### src/rtl/multicycle_controller.sv
// multicycle_controller
//   Main control FSM for the multi-cycle RV32I core. Fetches into an internal
//   instruction register, then sequences FETCH/DECODE/EXEC/MEM/WB and drives
//   the ALU, register-file, PC and memory strobes. Illegal instructions park
//   the FSM in TRAP until reset. Counts retired instructions.
//
// Ports
//   clk, reset          clock (rising edge), asynchronous active-high reset
//   instr               imem read data, captured when imem_req && imem_ready
//   imem_ready          imem accepts/returns the fetch this cycle
//   dmem_ready          dmem completes the access this cycle
//   branch_taken        ALU compare result, valid in EXEC
//   imem_req            fetch request
//   dmem_req, dmem_we   data access request, 1 = store
//   alu_op              00 add, 01 branch cmp, 10 R-type, 11 I-type
//   alu_ctrl            {m_ext, funct7[5], funct3} while alu_op is 10/11
//   reg_we, pc_we       register-file write / PC update strobes
//   pc_sel              00 pc+4, 01 pc+imm, 10 rs1+imm
//   trap                illegal instruction seen (held until reset)
//   state               current FSM state, for debug
//   instret             retired-instruction count, wraps

module multicycle_controller #(
  parameter int unsigned ENABLE_M  = 0,
  parameter int unsigned CNT_WIDTH = 32
) (
  input  logic                 clk,
  input  logic                 reset,
  input  logic [31:0]          instr,
  input  logic                 imem_ready,
  input  logic                 dmem_ready,
  input  logic                 branch_taken,
  output logic                 imem_req,
  output logic                 dmem_req,
  output logic                 dmem_we,
  output logic [1:0]           alu_op,
  output logic [4:0]           alu_ctrl,
  output logic                 reg_we,
  output logic                 pc_we,
  output logic [1:0]           pc_sel,
  output logic                 trap,
  output logic [2:0]           state,
  output logic [CNT_WIDTH-1:0] instret
);

  typedef enum logic [2:0] {
    S_FETCH  = 3'd0,
    S_DECODE = 3'd1,
    S_EXEC   = 3'd2,
    S_MEM    = 3'd3,
    S_WB     = 3'd4,
    S_TRAP   = 3'd5
  } state_t;

  localparam logic [6:0] OPC_LOAD   = 7'b0000011;
  localparam logic [6:0] OPC_STORE  = 7'b0100011;
  localparam logic [6:0] OPC_OP     = 7'b0110011;
  localparam logic [6:0] OPC_OP_IMM = 7'b0010011;
  localparam logic [6:0] OPC_BRANCH = 7'b1100011;
  localparam logic [6:0] OPC_JAL    = 7'b1101111;
  localparam logic [6:0] OPC_JALR   = 7'b1100111;
  localparam logic [6:0] OPC_LUI    = 7'b0110111;
  localparam logic [6:0] OPC_AUIPC  = 7'b0010111;

  localparam logic [6:0] F7_BASE = 7'b0000000;
  localparam logic [6:0] F7_ALT  = 7'b0100000;
  localparam logic [6:0] F7_MULD = 7'b0000001;

  state_t                 state_q, state_d;
  logic [31:0]            ir_q, ir_d;
  logic [CNT_WIDTH-1:0]   instret_q, instret_d;

  logic [6:0] opcode;
  logic [2:0] funct3;
  logic [6:0] funct7;
  logic       m_allowed;
  logic       m_ext;
  logic       illegal;
  logic       ir_unused;

  assign opcode    = ir_q[6:0];
  assign funct3    = ir_q[14:12];
  assign funct7    = ir_q[31:25];
  assign m_allowed = (ENABLE_M != 0);
  assign m_ext     = (opcode == OPC_OP) && (funct7 == F7_MULD);

  // Register specifiers and immediates are consumed by the datapath, not here.
  assign ir_unused = ^{ir_q[24:15], ir_q[11:7]};

  always_comb begin
    illegal = 1'b0;
    if (ir_q[1:0] != 2'b11) illegal = 1'b1;
    case (opcode)
      OPC_LOAD, OPC_STORE, OPC_BRANCH, OPC_JAL, OPC_JALR, OPC_LUI, OPC_AUIPC: ;
      OPC_OP: begin
        if (!((funct7 == F7_BASE) ||
              ((funct7 == F7_ALT) && ((funct3 == 3'b000) || (funct3 == 3'b101))) ||
              ((funct7 == F7_MULD) && m_allowed)))
          illegal = 1'b1;
      end
      OPC_OP_IMM: begin
        // Only the shifts carry a funct7; SRAI alone may use the alternate form.
        if (funct3 == 3'b001 && funct7 != F7_BASE) illegal = 1'b1;
        if (funct3 == 3'b101 && funct7 != F7_BASE && funct7 != F7_ALT) illegal = 1'b1;
      end
      default: illegal = 1'b1;
    endcase
  end

  always_comb begin
    state_d   = state_q;
    ir_d      = ir_q;
    instret_d = instret_q;
    imem_req  = 1'b0;
    dmem_req  = 1'b0;
    dmem_we   = 1'b0;
    alu_op    = 2'b00;
    alu_ctrl  = '0;
    reg_we    = 1'b0;
    pc_we     = 1'b0;
    pc_sel    = 2'b00;
    trap      = 1'b0;

    case (state_q)
      S_FETCH: begin
        imem_req = 1'b1;
        if (imem_ready) begin
          ir_d    = instr;
          state_d = S_DECODE;
        end
      end

      S_DECODE: begin
        state_d = illegal ? S_TRAP : S_EXEC;
      end

      S_EXEC: begin
        case (opcode)
          OPC_OP:     alu_op = 2'b10;
          OPC_OP_IMM: alu_op = 2'b11;
          OPC_BRANCH: alu_op = 2'b01;
          default:    alu_op = 2'b00;
        endcase
        if (alu_op[1]) alu_ctrl = {m_ext, funct7[5], funct3};

        if (opcode == OPC_LOAD || opcode == OPC_STORE) begin
          state_d = S_MEM;
        end else if (opcode == OPC_BRANCH) begin
          pc_we     = 1'b1;
          pc_sel    = branch_taken ? 2'b01 : 2'b00;
          instret_d = instret_q + CNT_WIDTH'(1);
          state_d   = S_FETCH;
        end else begin
          state_d = S_WB;
        end
      end

      S_MEM: begin
        dmem_req = 1'b1;
        dmem_we  = (opcode == OPC_STORE);
        if (dmem_ready) begin
          if (opcode == OPC_STORE) begin
            pc_we     = 1'b1;
            instret_d = instret_q + CNT_WIDTH'(1);
            state_d   = S_FETCH;
          end else begin
            state_d = S_WB;
          end
        end
      end

      S_WB: begin
        reg_we = 1'b1;
        pc_we  = 1'b1;
        if (opcode == OPC_JAL)       pc_sel = 2'b01;
        else if (opcode == OPC_JALR) pc_sel = 2'b10;
        instret_d = instret_q + CNT_WIDTH'(1);
        state_d   = S_FETCH;
      end

      S_TRAP: begin
        trap = 1'b1;
      end

      default: state_d = S_FETCH;
    endcase

    // Reset must kill strobes immediately, not at the next edge, so an
    // in-flight memory access is abandoned the moment reset rises.
    if (reset) begin
      imem_req = 1'b0;
      dmem_req = 1'b0;
      dmem_we  = 1'b0;
      alu_op   = 2'b00;
      alu_ctrl = '0;
      reg_we   = 1'b0;
      pc_we    = 1'b0;
      pc_sel   = 2'b00;
      trap     = 1'b0;
    end
  end

  always_ff @(posedge clk or posedge reset) begin
    if (reset) begin
      state_q   <= S_FETCH;
      ir_q      <= '0;
      instret_q <= '0;
    end else begin
      state_q   <= state_d;
      ir_q      <= ir_d;
      instret_q <= instret_d;
    end
  end

  assign state   = state_q;
  assign instret = instret_q;

endmodule
### config.mk
export PLATFORM = asap7
export DESIGN_NAME = multicycle_controller
export DESIGN_NICKNAME = d
export VERILOG_FILES = /design/src/rtl/multicycle_controller.sv
export SDC_FILE = /design/constraint.sdc
export NUM_CORES = 1
export LEC_CHECK = 0
export ABC_AREA = 1
export BUFFER_PORTS_ARGS = -buffer_cell BUFx4_ASAP7_75t_R
export CORE_UTILIZATION = 61
export CORNER = TC
export CTS_BUF_LIST = BUFx4_ASAP7_75t_R
export DETAILED_ROUTE_END_ITERATION = 7
export HOLD_SLACK_MARGIN = 5.0
export PLACE_DENSITY = 0.95
export SLEW_MARGIN = 30
export SYNTH_ARGS = -nofsm -noshare
export SYNTH_HDL_FRONTEND = slang
export SYNTH_SLANG_ARGS = --single-unit
### constraint.sdc
# times in ps, capacitances in fF
create_clock -name clk -period 2070 [get_ports clk]
set_input_delay 621 -clock clk [delete_from_list [all_inputs] [get_ports clk]]
set_output_delay 621 -clock clk [all_outputs]
set_load 2 [all_outputs]
==> results of run 1 <==
-- through the flow --
step                setup slack, ps  total power, uW  utilization, %
floorplan                       531             86.8               -
global placement                582             95.5            76.7
detailed placement              581             96.6            76.7
CTS                             580              111            77.7
global route                    569              114            77.7
finish                          585              110            77.7
-- flip-flops by register name, summed over array words and instances, names as in the netlist --
name     flops
instret     32
ir_q        17
state        3
-- cell usage in the layout (no fill, tap or decap) --
cell and n:
AND4x1 4, AO32x1 1, XOR2x1 3, AO21x1 16, AND5x1 1, INVx4 1, AOI211x1 1, AND3x1 35
OA21x2 13, XNOR2x2 1, OR4x1 2, BUFx4 77, DFFASRHQNx1 52, NAND2x2 8, OR3x1 4, TIEHIx1 52
NOR2x1 38, AND2x2 13, NAND3x1 7, AOI21x1 9, XOR2x2 23, INVx3 2, BUFx3 1, OAI21x1 6
INVx1 50, NAND2x1 39, AND2x4 1, INVx2 5, NOR3x1 1, NOR2x2 3
-- routing by layer --
layer  vias to the layer above  global-route usage (%)  routed length [um]
M1                        1270                       -                   -
M2                        1769                    19.1                 258
M3                         217                    19.2                 426
M4                          46                    3.49                 105
M5                           0                    3.22                  40
M6                           0                       0                   0
M7                           -                       0                   0
-- final timing paths --
kind,start,endpoint,slack (ps),cells past startpoint
max,reset,alu_ctrl[4],585,6
min in group asynchronous,reset,state[2]$_DFFE_PP0P_,618,3
min reg2reg,instret[23]$_DFFE_PP0P_,instret[23]$_DFFE_PP0P_,62,1
max in group asynchronous,reset,instret[12]$_DFFE_PP0P_,1412,3
min,instret[23]$_DFFE_PP0P_,instret[23]$_DFFE_PP0P_,62,1
max reg2reg,state[1]$_DFFE_PP0P_,instret[3]$_DFFE_PP0P_,1724,7
-- area by class of cell --
type,instances,area (sq um)
Multi-Input combinational cell,229,24.2
Sequential cell,52,19.7
Fill cell,384,16.9
Timing Repair Buffer,72,7.33
Inverter,56,2.58
Tie cell,52,2.27
Tap cell,64,1.87
Clock buffer,6,0.612
Clock inverter,2,0.131
-- kinds of logic (layout without fill, tap and decap cells) --
logic type / count (synthesis) / in the layout / synth area share, %
and+or+nand+nor: 156 / 156 / 31.9
AOI/OAI and AO/OA: 46 / 46 / 10.1
other: 1 / 52 / 0.0928
buffers and inverters: 62 / 136 / 6.77
xor gates and xnor gates: 27 / 27 / 9.28
DFF: 52 / 52 / 41.8
-- power breakdown --
part           total (uW)  switching (uW)  internal [uW]
logic                50.7            27.3           23.5
clock network        14.7            9.12           5.59
registers            44.9            8.92           35.9
total                 110            45.3           65.0
==> impl_metrics.env, run 1 <==
export IMPL_outcome="finished, final reports clean"
export IMPL_rows=32
export IMPL_finalSetupTns_ps=0
export IMPL_dp_hpwl_um=680
export IMPL_netlist_area_sq_um=47.1
export IMPL_clock_latency_ps=58
export IMPL_dr_pass1_iters=4
export IMPL_synth_area_per_cell_sq_um=0.137
export IMPL_seq_area_frac_synth_pct=41.8
export IMPL_cts_sinks=52
export IMPL_synthToLayoutAreaGrowth_pct=24.5
export IMPL_routed_wl_um=830
export IMPL_finalHoldViolCount=0
export IMPL_critPathBufInv=4
export IMPL_ant_nets=0
export IMPL_placed_cell_area_sq_um=58.0
export IMPL_slowest_delay_ps=74
export IMPL_worst_pin_slew_ps=189
export IMPL_antenna_cells=0
export IMPL_drc=0
export IMPL_clkTransAtPathRegs_ps=28
export IMPL_ir_worst_vdd_uv=680
export IMPL_htreeDepth=2
export IMPL_critPathKind="in -> out"
export IMPL_drt_iter0_markers=61
export IMPL_critPathMaxFanout=58
export IMPL_p_leak_uw=0.0488
export IMPL_timing_hold_ws_ps=62.1
export IMPL_relSlewSlack_pct=40.9
export IMPL_grt_max_degree=59
export IMPL_nNetsFinal=505
export IMPL_initial_core_util_pct=62.4
export IMPL_cap_violations=0
export IMPL_cts_buffers=5
export IMPL_cts_tree="built"
export IMPL_power_density_nw_per_um2=1880
export IMPL_die_w_um=10.8
export IMPL_rsz0062_at_grt="no"
export IMPL_ys_types=30
export IMPL_vias_per_cell=6.20
export IMPL_setup_violations_final=0
export IMPL_grt_pass1_wl_um=1380
export IMPL_final_area_sq_um=58.7
export IMPL_synth_yosys_warnings=1
export IMPL_die_h_um=10.8
export IMPL_avgRoutedWirePerCell_um=1.56
export IMPL_final_cells=533
export IMPL_synth_cells=344
export IMPL_via_count=3302
export IMPL_clock_root_buffer="BUFx4"
export IMPL_core_sq_um=75.6
export IMPL_synth_top_cell_area_share_pct=41.8
export IMPL_synthTopCellsByArea="DFFASRHQNx1, XOR2x2, NAND2x1"
export IMPL_grt_util_all_layers_pct=9.19
export IMPL_cts_buffer_depth=2
export IMPL_synthFlopType="DFFASRHQNx1"
export IMPL_hold_class="reg -> reg"
export IMPL_hold_buffers=0
export IMPL_slew_viol_final=0
export IMPL_slowest_stage="BUFx3"
export IMPL_critPathTopFamily="buffers and inverters"
export IMPL_dp_cells=525
export IMPL_overflow=0
export IMPL_cts_resized=0
export IMPL_async_reset_ff_share_pct=100
export IMPL_fmax_mhz=673
export IMPL_layout_drive_gt1_share_pct=31.6
export IMPL_netlist_top_cells_count="DFFASRHQNx1, INVx1, NAND2x1, NOR2x1, AND3x1"
export IMPL_cp_data_required_time_ps=1449
export IMPL_cp_start_kind="input pin"
export IMPL_fin_crit_sh_pct=71.7
export IMPL_port_buffers=71
export IMPL_place_gp_congestion=0.553
export IMPL_grt_pass1_vias=3177
export IMPL_crit_path_cell_trace="BUFx4 -> INVx2 -> BUFx3 -> AND3x1 -> AND5x1 -> BUFx4"
export IMPL_crit_arrival_ps=864
export IMPL_dieArea_sq_um=116
export IMPL_synth_seq_cells=52
export IMPL_yosys_area_top_type="DFFASRHQNx1"
export IMPL_crit_path_end_kind="output pin"
export IMPL_cts_setup_buffers=0
export IMPL_synth_most_common_cell="DFFASRHQNx1"
export IMPL_fin_crit_ps=1485
export IMPL_path_common_cell="BUFx4"
export IMPL_clock_skew_ps=3.68
export IMPL_pin_count=87
No activity file was read; power rests on OpenSTA's default activity.
==> run 2: changes to the inputs <==
CORE_UTILIZATION = 56   (was 61)
PLACE_DENSITY = 0.9   (was 0.95)
clock period = 1490 ps   (was 2070 ps; I/O delays follow)
==> impl_metrics.env, run 2 (synthesis gave the netlist of run 1 again) <==
export IMPL_outcome="finished, final reports clean"
export IMPL_core_sq_um=81.3
export IMPL_cts_sinks=52
export IMPL_clock_latency_ps=60
export IMPL_rr_endpoint="instret[3]$_DFFE_PP0P_"
export IMPL_internal_power_uw=90.3
export IMPL_clock_root_buffer="BUFx4"
export IMPL_critPathKind="in -> out"
export IMPL_hold_class="reg -> reg"
export IMPL_p_comb_share_pct=46.1
export IMPL_place_ws_ps=356
export IMPL_whs_path_depth=1
export IMPL_worst_slack_ps=356
export IMPL_rsz0062_at_grt="no"
export IMPL_overflow=0
export IMPL_grt_max_degree=38
export IMPL_dp_hpwl_um=678
export IMPL_htreeDepth=2
export IMPL_ant_nets=0
export IMPL_drt_iter0_markers=69
export IMPL_dieArea_sq_um=125
export IMPL_reg2reg_depth=7
export IMPL_final_cell_mix="BUFx4, DFFASRHQNx1, TIEHIx1"
export IMPL_gr_usage_m4_pct=2.95
export IMPL_p_leak_uw=0.0488
export IMPL_layout_drive_gt1_share_pct=31.6
export IMPL_min_from="instret[23]$_DFFE_PP0P_"
export IMPL_grt_pass1_vias=3243
export IMPL_relSlewSlack_pct=37.7
export IMPL_m3_usage_pct=17.6
export IMPL_die_w_um=11.2
export IMPL_seqPwrFrac_pct=40.4
export IMPL_via_count=3301
export IMPL_rows=33
export IMPL_fmax_mhz=882
export IMPL_holdPathEnd="instret[23]$_DFFE_PP0P_"
export IMPL_antenna_cells=0
export IMPL_initial_core_util_pct=58.0
export IMPL_crit_arrival_ps=687
export IMPL_hold_buffers=0
export IMPL_grt_busiest_layer="M2"
export IMPL_switching_share_pct=41.3
export IMPL_post_route_util_pct=72.3
export IMPL_clkPwrFrac_pct=13.5
export IMPL_cap_violations=0
export IMPL_vias_per_cell=6.17
export IMPL_cts_setup_buffers=0
export IMPL_place_gp_congestion=0.575
export IMPL_final_common_cell="BUFx4"
export IMPL_routed_wl_um=847
export IMPL_ir_worst_vdd_uv=900
export IMPL_critPathMaxFanout=37
export IMPL_reg2reg_from="state[1]$_DFFE_PP0P_"
export IMPL_pin_count=87
export IMPL_cp_start_kind="input pin"
export IMPL_die_h_um=11.2
export IMPL_cts_buffers=5
export IMPL_worst_pin_slew_ps=199
export IMPL_cts_tree="built"
export IMPL_grt_pass1_wl_um=1420
export IMPL_grt_util_all_layers_pct=8.61
export IMPL_synthToLayoutAreaGrowth_pct=24.7
export IMPL_fin_crit_ps=1134
export IMPL_avgRoutedWirePerCell_um=1.58
export IMPL_cp_data_required_time_ps=1043
export IMPL_dr_pass1_iters=4
export IMPL_drc=0
export IMPL_slew_viol_final=0
export IMPL_port_buffers=71
export IMPL_power_density_nw_per_um2=2620
export IMPL_finalSetupTns_ps=0
export IMPL_crit_path_end_kind="output pin"
export IMPL_cts_resized=0
export IMPL_p_sw_uw=63.7
export IMPL_finalHoldViolCount=0
export IMPL_fillers=424
export IMPL_largest_reg_flops=32
export IMPL_nNetsFinal=505
export IMPL_grt_util_m2_pct=19.0
export IMPL_cts_buffer_depth=2
export IMPL_clock_skew_ps=5.33
export IMPL_timing_hold_ws_ps=60.2
export IMPL_setup_violations_final=0
export IMPL_fin_crit_sh_pct=76.1
export IMPL_clkTransAtPathRegs_ps=29
export IMPL_rrSetupSlack_ps=1143
run 2: cell types whose count changed in the layout (fill, tap and decap cells not counted):
| cell | previous run | this run |
|---|---|---|
| INVx4 | 1 | 2 |
| INVx3 | 2 | 1 |
run 2: how the worst max path moves through the flow:
stage	start	slack, ps	to	depth (start not counted)
finish	reset	356	dmem_we	6
global route	reset	342	dmem_we	6
CTS	reset	355	dmem_we	6
detailed placement	reset	356	dmem_we	6
global placement	reset	358	dmem_we	6
floorplan	reset	299	alu_ctrl[4]	4
run 2: final cells by class:
type / count / area (sq um) / share of cell area, %
clock inverters: 2 / 0.146 / 0.248
well taps: 66 / 1.92 / 3.27
clock buffers: 6 / 0.612 / 1.04
inverters: 56 / 2.58 / 4.39
flip-flops and latches: 52 / 19.7 / 33.5
repair buffers: 72 / 7.33 / 12.5
tie cells: 52 / 2.27 / 3.87
multi-input cells: 229 / 24.2 / 41.2
run 2: power groups by stage:
stage / clock network, uW / logic [uW] / registers [uW]
floorplan: 0 / 58.8 / 61.9
global placement: 0 / 69.6 / 63.0
detailed placement: 0 / 70.7 / 63.4
CTS: 21.0 / 71.0 / 62.2
global route: 22.2 / 74.2 / 63.2
finish: 20.9 / 71.0 / 62.2
run 2: stage by stage:
| step | power (uW) | instances | instance area [sq um] |
|---|---|---|---|
| 2_1_floorplan | 121 | 395 | 49.4 |
| 3_3_place_gp | 133 | 527 | 58.0 |
| 3_5_place_dp | 134 | 527 | 58.0 |
| 4_1_cts | 154 | 535 | 58.8 |
| 5_1_grt | 160 | 535 | 58.8 |
| 6_report | 154 | 535 | 58.8 |
run 2: layer usage:
layer  vias to the layer above  part of all wire [%]  routed length, um
M4                          45                    11                 93
M1                        1271                     -                  -
M6                           0                     0                  0
M3                         230                    49                419
M5                           0                   4.0                 34
M2                        1755                    35                300
M7                           -                     0                  0
run 2: critical path: stages:
cell and delay (ps):
BUFx4 24, INVx2 41, BUFx3 75, AND4x1 46
AND2x2 22, BUFx4 24
==> run 3: changes to the inputs <==
clock period = 1055 ps   (was 1490 ps; I/O delays follow)
==> impl_metrics.env, run 3 (synthesis gave the netlist of run 1 again) <==
export IMPL_outcome="finished, final reports clean"
export IMPL_die_h_um=11.2
export IMPL_pin_count=87
export IMPL_reg2reg_depth=7
export IMPL_routed_wl_um=859
export IMPL_antenna_cells=0
export IMPL_dieArea_sq_um=125
export IMPL_drc=0
export IMPL_clkTransAtPathRegs_ps=28
export IMPL_clock_latency_ps=60
export IMPL_layout_drive_gt1_share_pct=31.6
export IMPL_rr_endpoint="instret[3]$_DFFE_PP0P_"
export IMPL_fin_crit_sh_pct=79.5
export IMPL_critPathBufInv=2
export IMPL_relSlewSlack_pct=36.6
export IMPL_cts_sinks=52
export IMPL_rsz0062_at_grt="no"
export IMPL_slowest_delay_ps=57
export IMPL_final_cell_mix="BUFx4, DFFASRHQNx1, TIEHIx1"
export IMPL_place_gp_congestion=0.583
export IMPL_crit_arrival_ps=523
export IMPL_dp_hpwl_um=694
export IMPL_clock_skew_ps=5.51
export IMPL_cts_resized=0
export IMPL_overflow=0
export IMPL_critPathKind="in -> out"
export IMPL_nNetsFinal=505
export IMPL_fmax_mhz=1190
export IMPL_grt_util_all_layers_pct=8.58
export IMPL_finalSetupTns_ps=0
export IMPL_initial_core_util_pct=58.0
export IMPL_crit_path_cell_trace="BUFx4 -> AND4x1 -> NAND2x2 -> NAND2x2 -> AND2x2 -> BUFx4"
export IMPL_setup_violations_final=0
export IMPL_htreeDepth=2
export IMPL_place_ws_ps=218
export IMPL_cap_violations=0
export IMPL_clock_root_buffer="BUFx4"
export IMPL_worst_slack_ps=216
export IMPL_whs_path_depth=1
export IMPL_fin_crit_ps=839
export IMPL_worst_pin_slew_ps=203
export IMPL_final_common_cell="BUFx4"
export IMPL_rows=33
export IMPL_min_from="instret[23]$_DFFE_PP0P_"
export IMPL_critPathTopFamily="simple AND/OR/NAND/NOR gates"
export IMPL_p_leak_uw=0.0487
export IMPL_slowest_stage="NAND2x2"
export IMPL_cts_setup_buffers=0
export IMPL_post_route_util_pct=72.2
export IMPL_slew_viol_final=0
export IMPL_grt_pass1_vias=3183
export IMPL_wl_m4_um=100
export IMPL_port_buffers=71
export IMPL_grt_max_degree=32
export IMPL_power_density_nw_per_um2=3690
export IMPL_die_w_um=11.2
export IMPL_m2Wirelength_um=294
export IMPL_hold_class="reg -> reg"
export IMPL_cp_data_required_time_ps=739
export IMPL_vias_per_cell=6.18
export IMPL_cp_start_kind="input pin"
export IMPL_synthToLayoutAreaGrowth_pct=24.6
export IMPL_reg2reg_from="state[1]$_DFFE_PP0P_"
export IMPL_cts_buffers=5
export IMPL_cts_buffer_depth=2
export IMPL_finalHoldViolCount=0
export IMPL_rrSetupSlack_ps=699
export IMPL_grt_pass1_wl_um=1410
export IMPL_via_count=3307
export IMPL_m3_length_um=431
export IMPL_drt_iter0_markers=61
export IMPL_avgRoutedWirePerCell_um=1.61
export IMPL_critPathMaxFanout=18
export IMPL_cts_tree="built"
export IMPL_crit_path_end_kind="output pin"
export IMPL_dr_pass1_iters=3
export IMPL_holdPathEnd="instret[23]$_DFFE_PP0P_"
export IMPL_core_sq_um=81.3
export IMPL_ant_nets=0
export IMPL_largest_reg_flops=32
export IMPL_hold_buffers=0
export IMPL_ir_worst_vdd_uv=1480
==> run 3: changes by cell type in the layout (fill, tap and decap cells not counted), sizes merged <==
cell	delta
INV	+1
BUF	-1
==> run 3: worst max path at each step <==
stage                        endpoint  depth (start not counted)  slack [ps]       start
final                           pc_we                          6         216  dmem_ready
after CTS                 alu_ctrl[4]                          5         217       reset
after global routing      alu_ctrl[4]                          5         208       reset
after detailed placement  alu_ctrl[4]                          5         218       reset
after global placement    alu_ctrl[4]                          5         217       reset
after floorplan           alu_ctrl[4]                          4         125       reset
==> run 3: area by class of cell <==
cell class                      instances  area [sq um]
Clock buffer                            5         0.510
Clock inverter                          3         0.190
Timing Repair Buffer                   72          7.33
Sequential cell                        52          19.7
Multi-Input combinational cell        229          24.2
Inverter                               56          2.58
Tie cell                               52          2.27
Fill cell                             411          22.6
Tap cell                               66          1.92
==> run 3: worst reg2reg max path: stages, from the launching register on <==
cell and delay [ps]:
DFFASRHQNx1 88, INVx4 20, AND3x1 39, AOI21x1 35, NAND2x2 64, INVx2 48
AO21x1 35, OAI21x1 9
==> run 3: stage by stage <==
stage | power [uW] | hold slack, ps | std cells | area, sq um
after floorplan | 170 | 59.3 | 395 | 49.4
after global placement | 187 | 61.2 | 527 | 58.0
after detailed placement | 190 | 62.5 | 527 | 58.0
after CTS | 216 | 61.3 | 535 | 58.7
after global routing | 224 | 62.2 | 535 | 58.7
final | 216 | 61.4 | 535 | 58.7
==> run 3: where the power goes <==
part	switching [uW]	total (uW)	internal, uW
logic	54.5	101	46.1
clock network	18.3	27.9	9.55
registers	17.5	88.0	70.5
total	90.3	216	126
==> run 3: metal layers <==
| metal | vias to the layer above | share of wire, % | track usage, % |
|---|---|---|---|
| M4 | 44 | 12 | 3.38 |
| M6 | 0 | 0 | 0 |
| M7 | - | 0 | 0 |
| M5 | 0 | 3.8 | 2.53 |
| M1 | 1269 | - | - |
| M3 | 214 | 50 | 17.5 |
| M2 | 1780 | 34 | 18.6 |
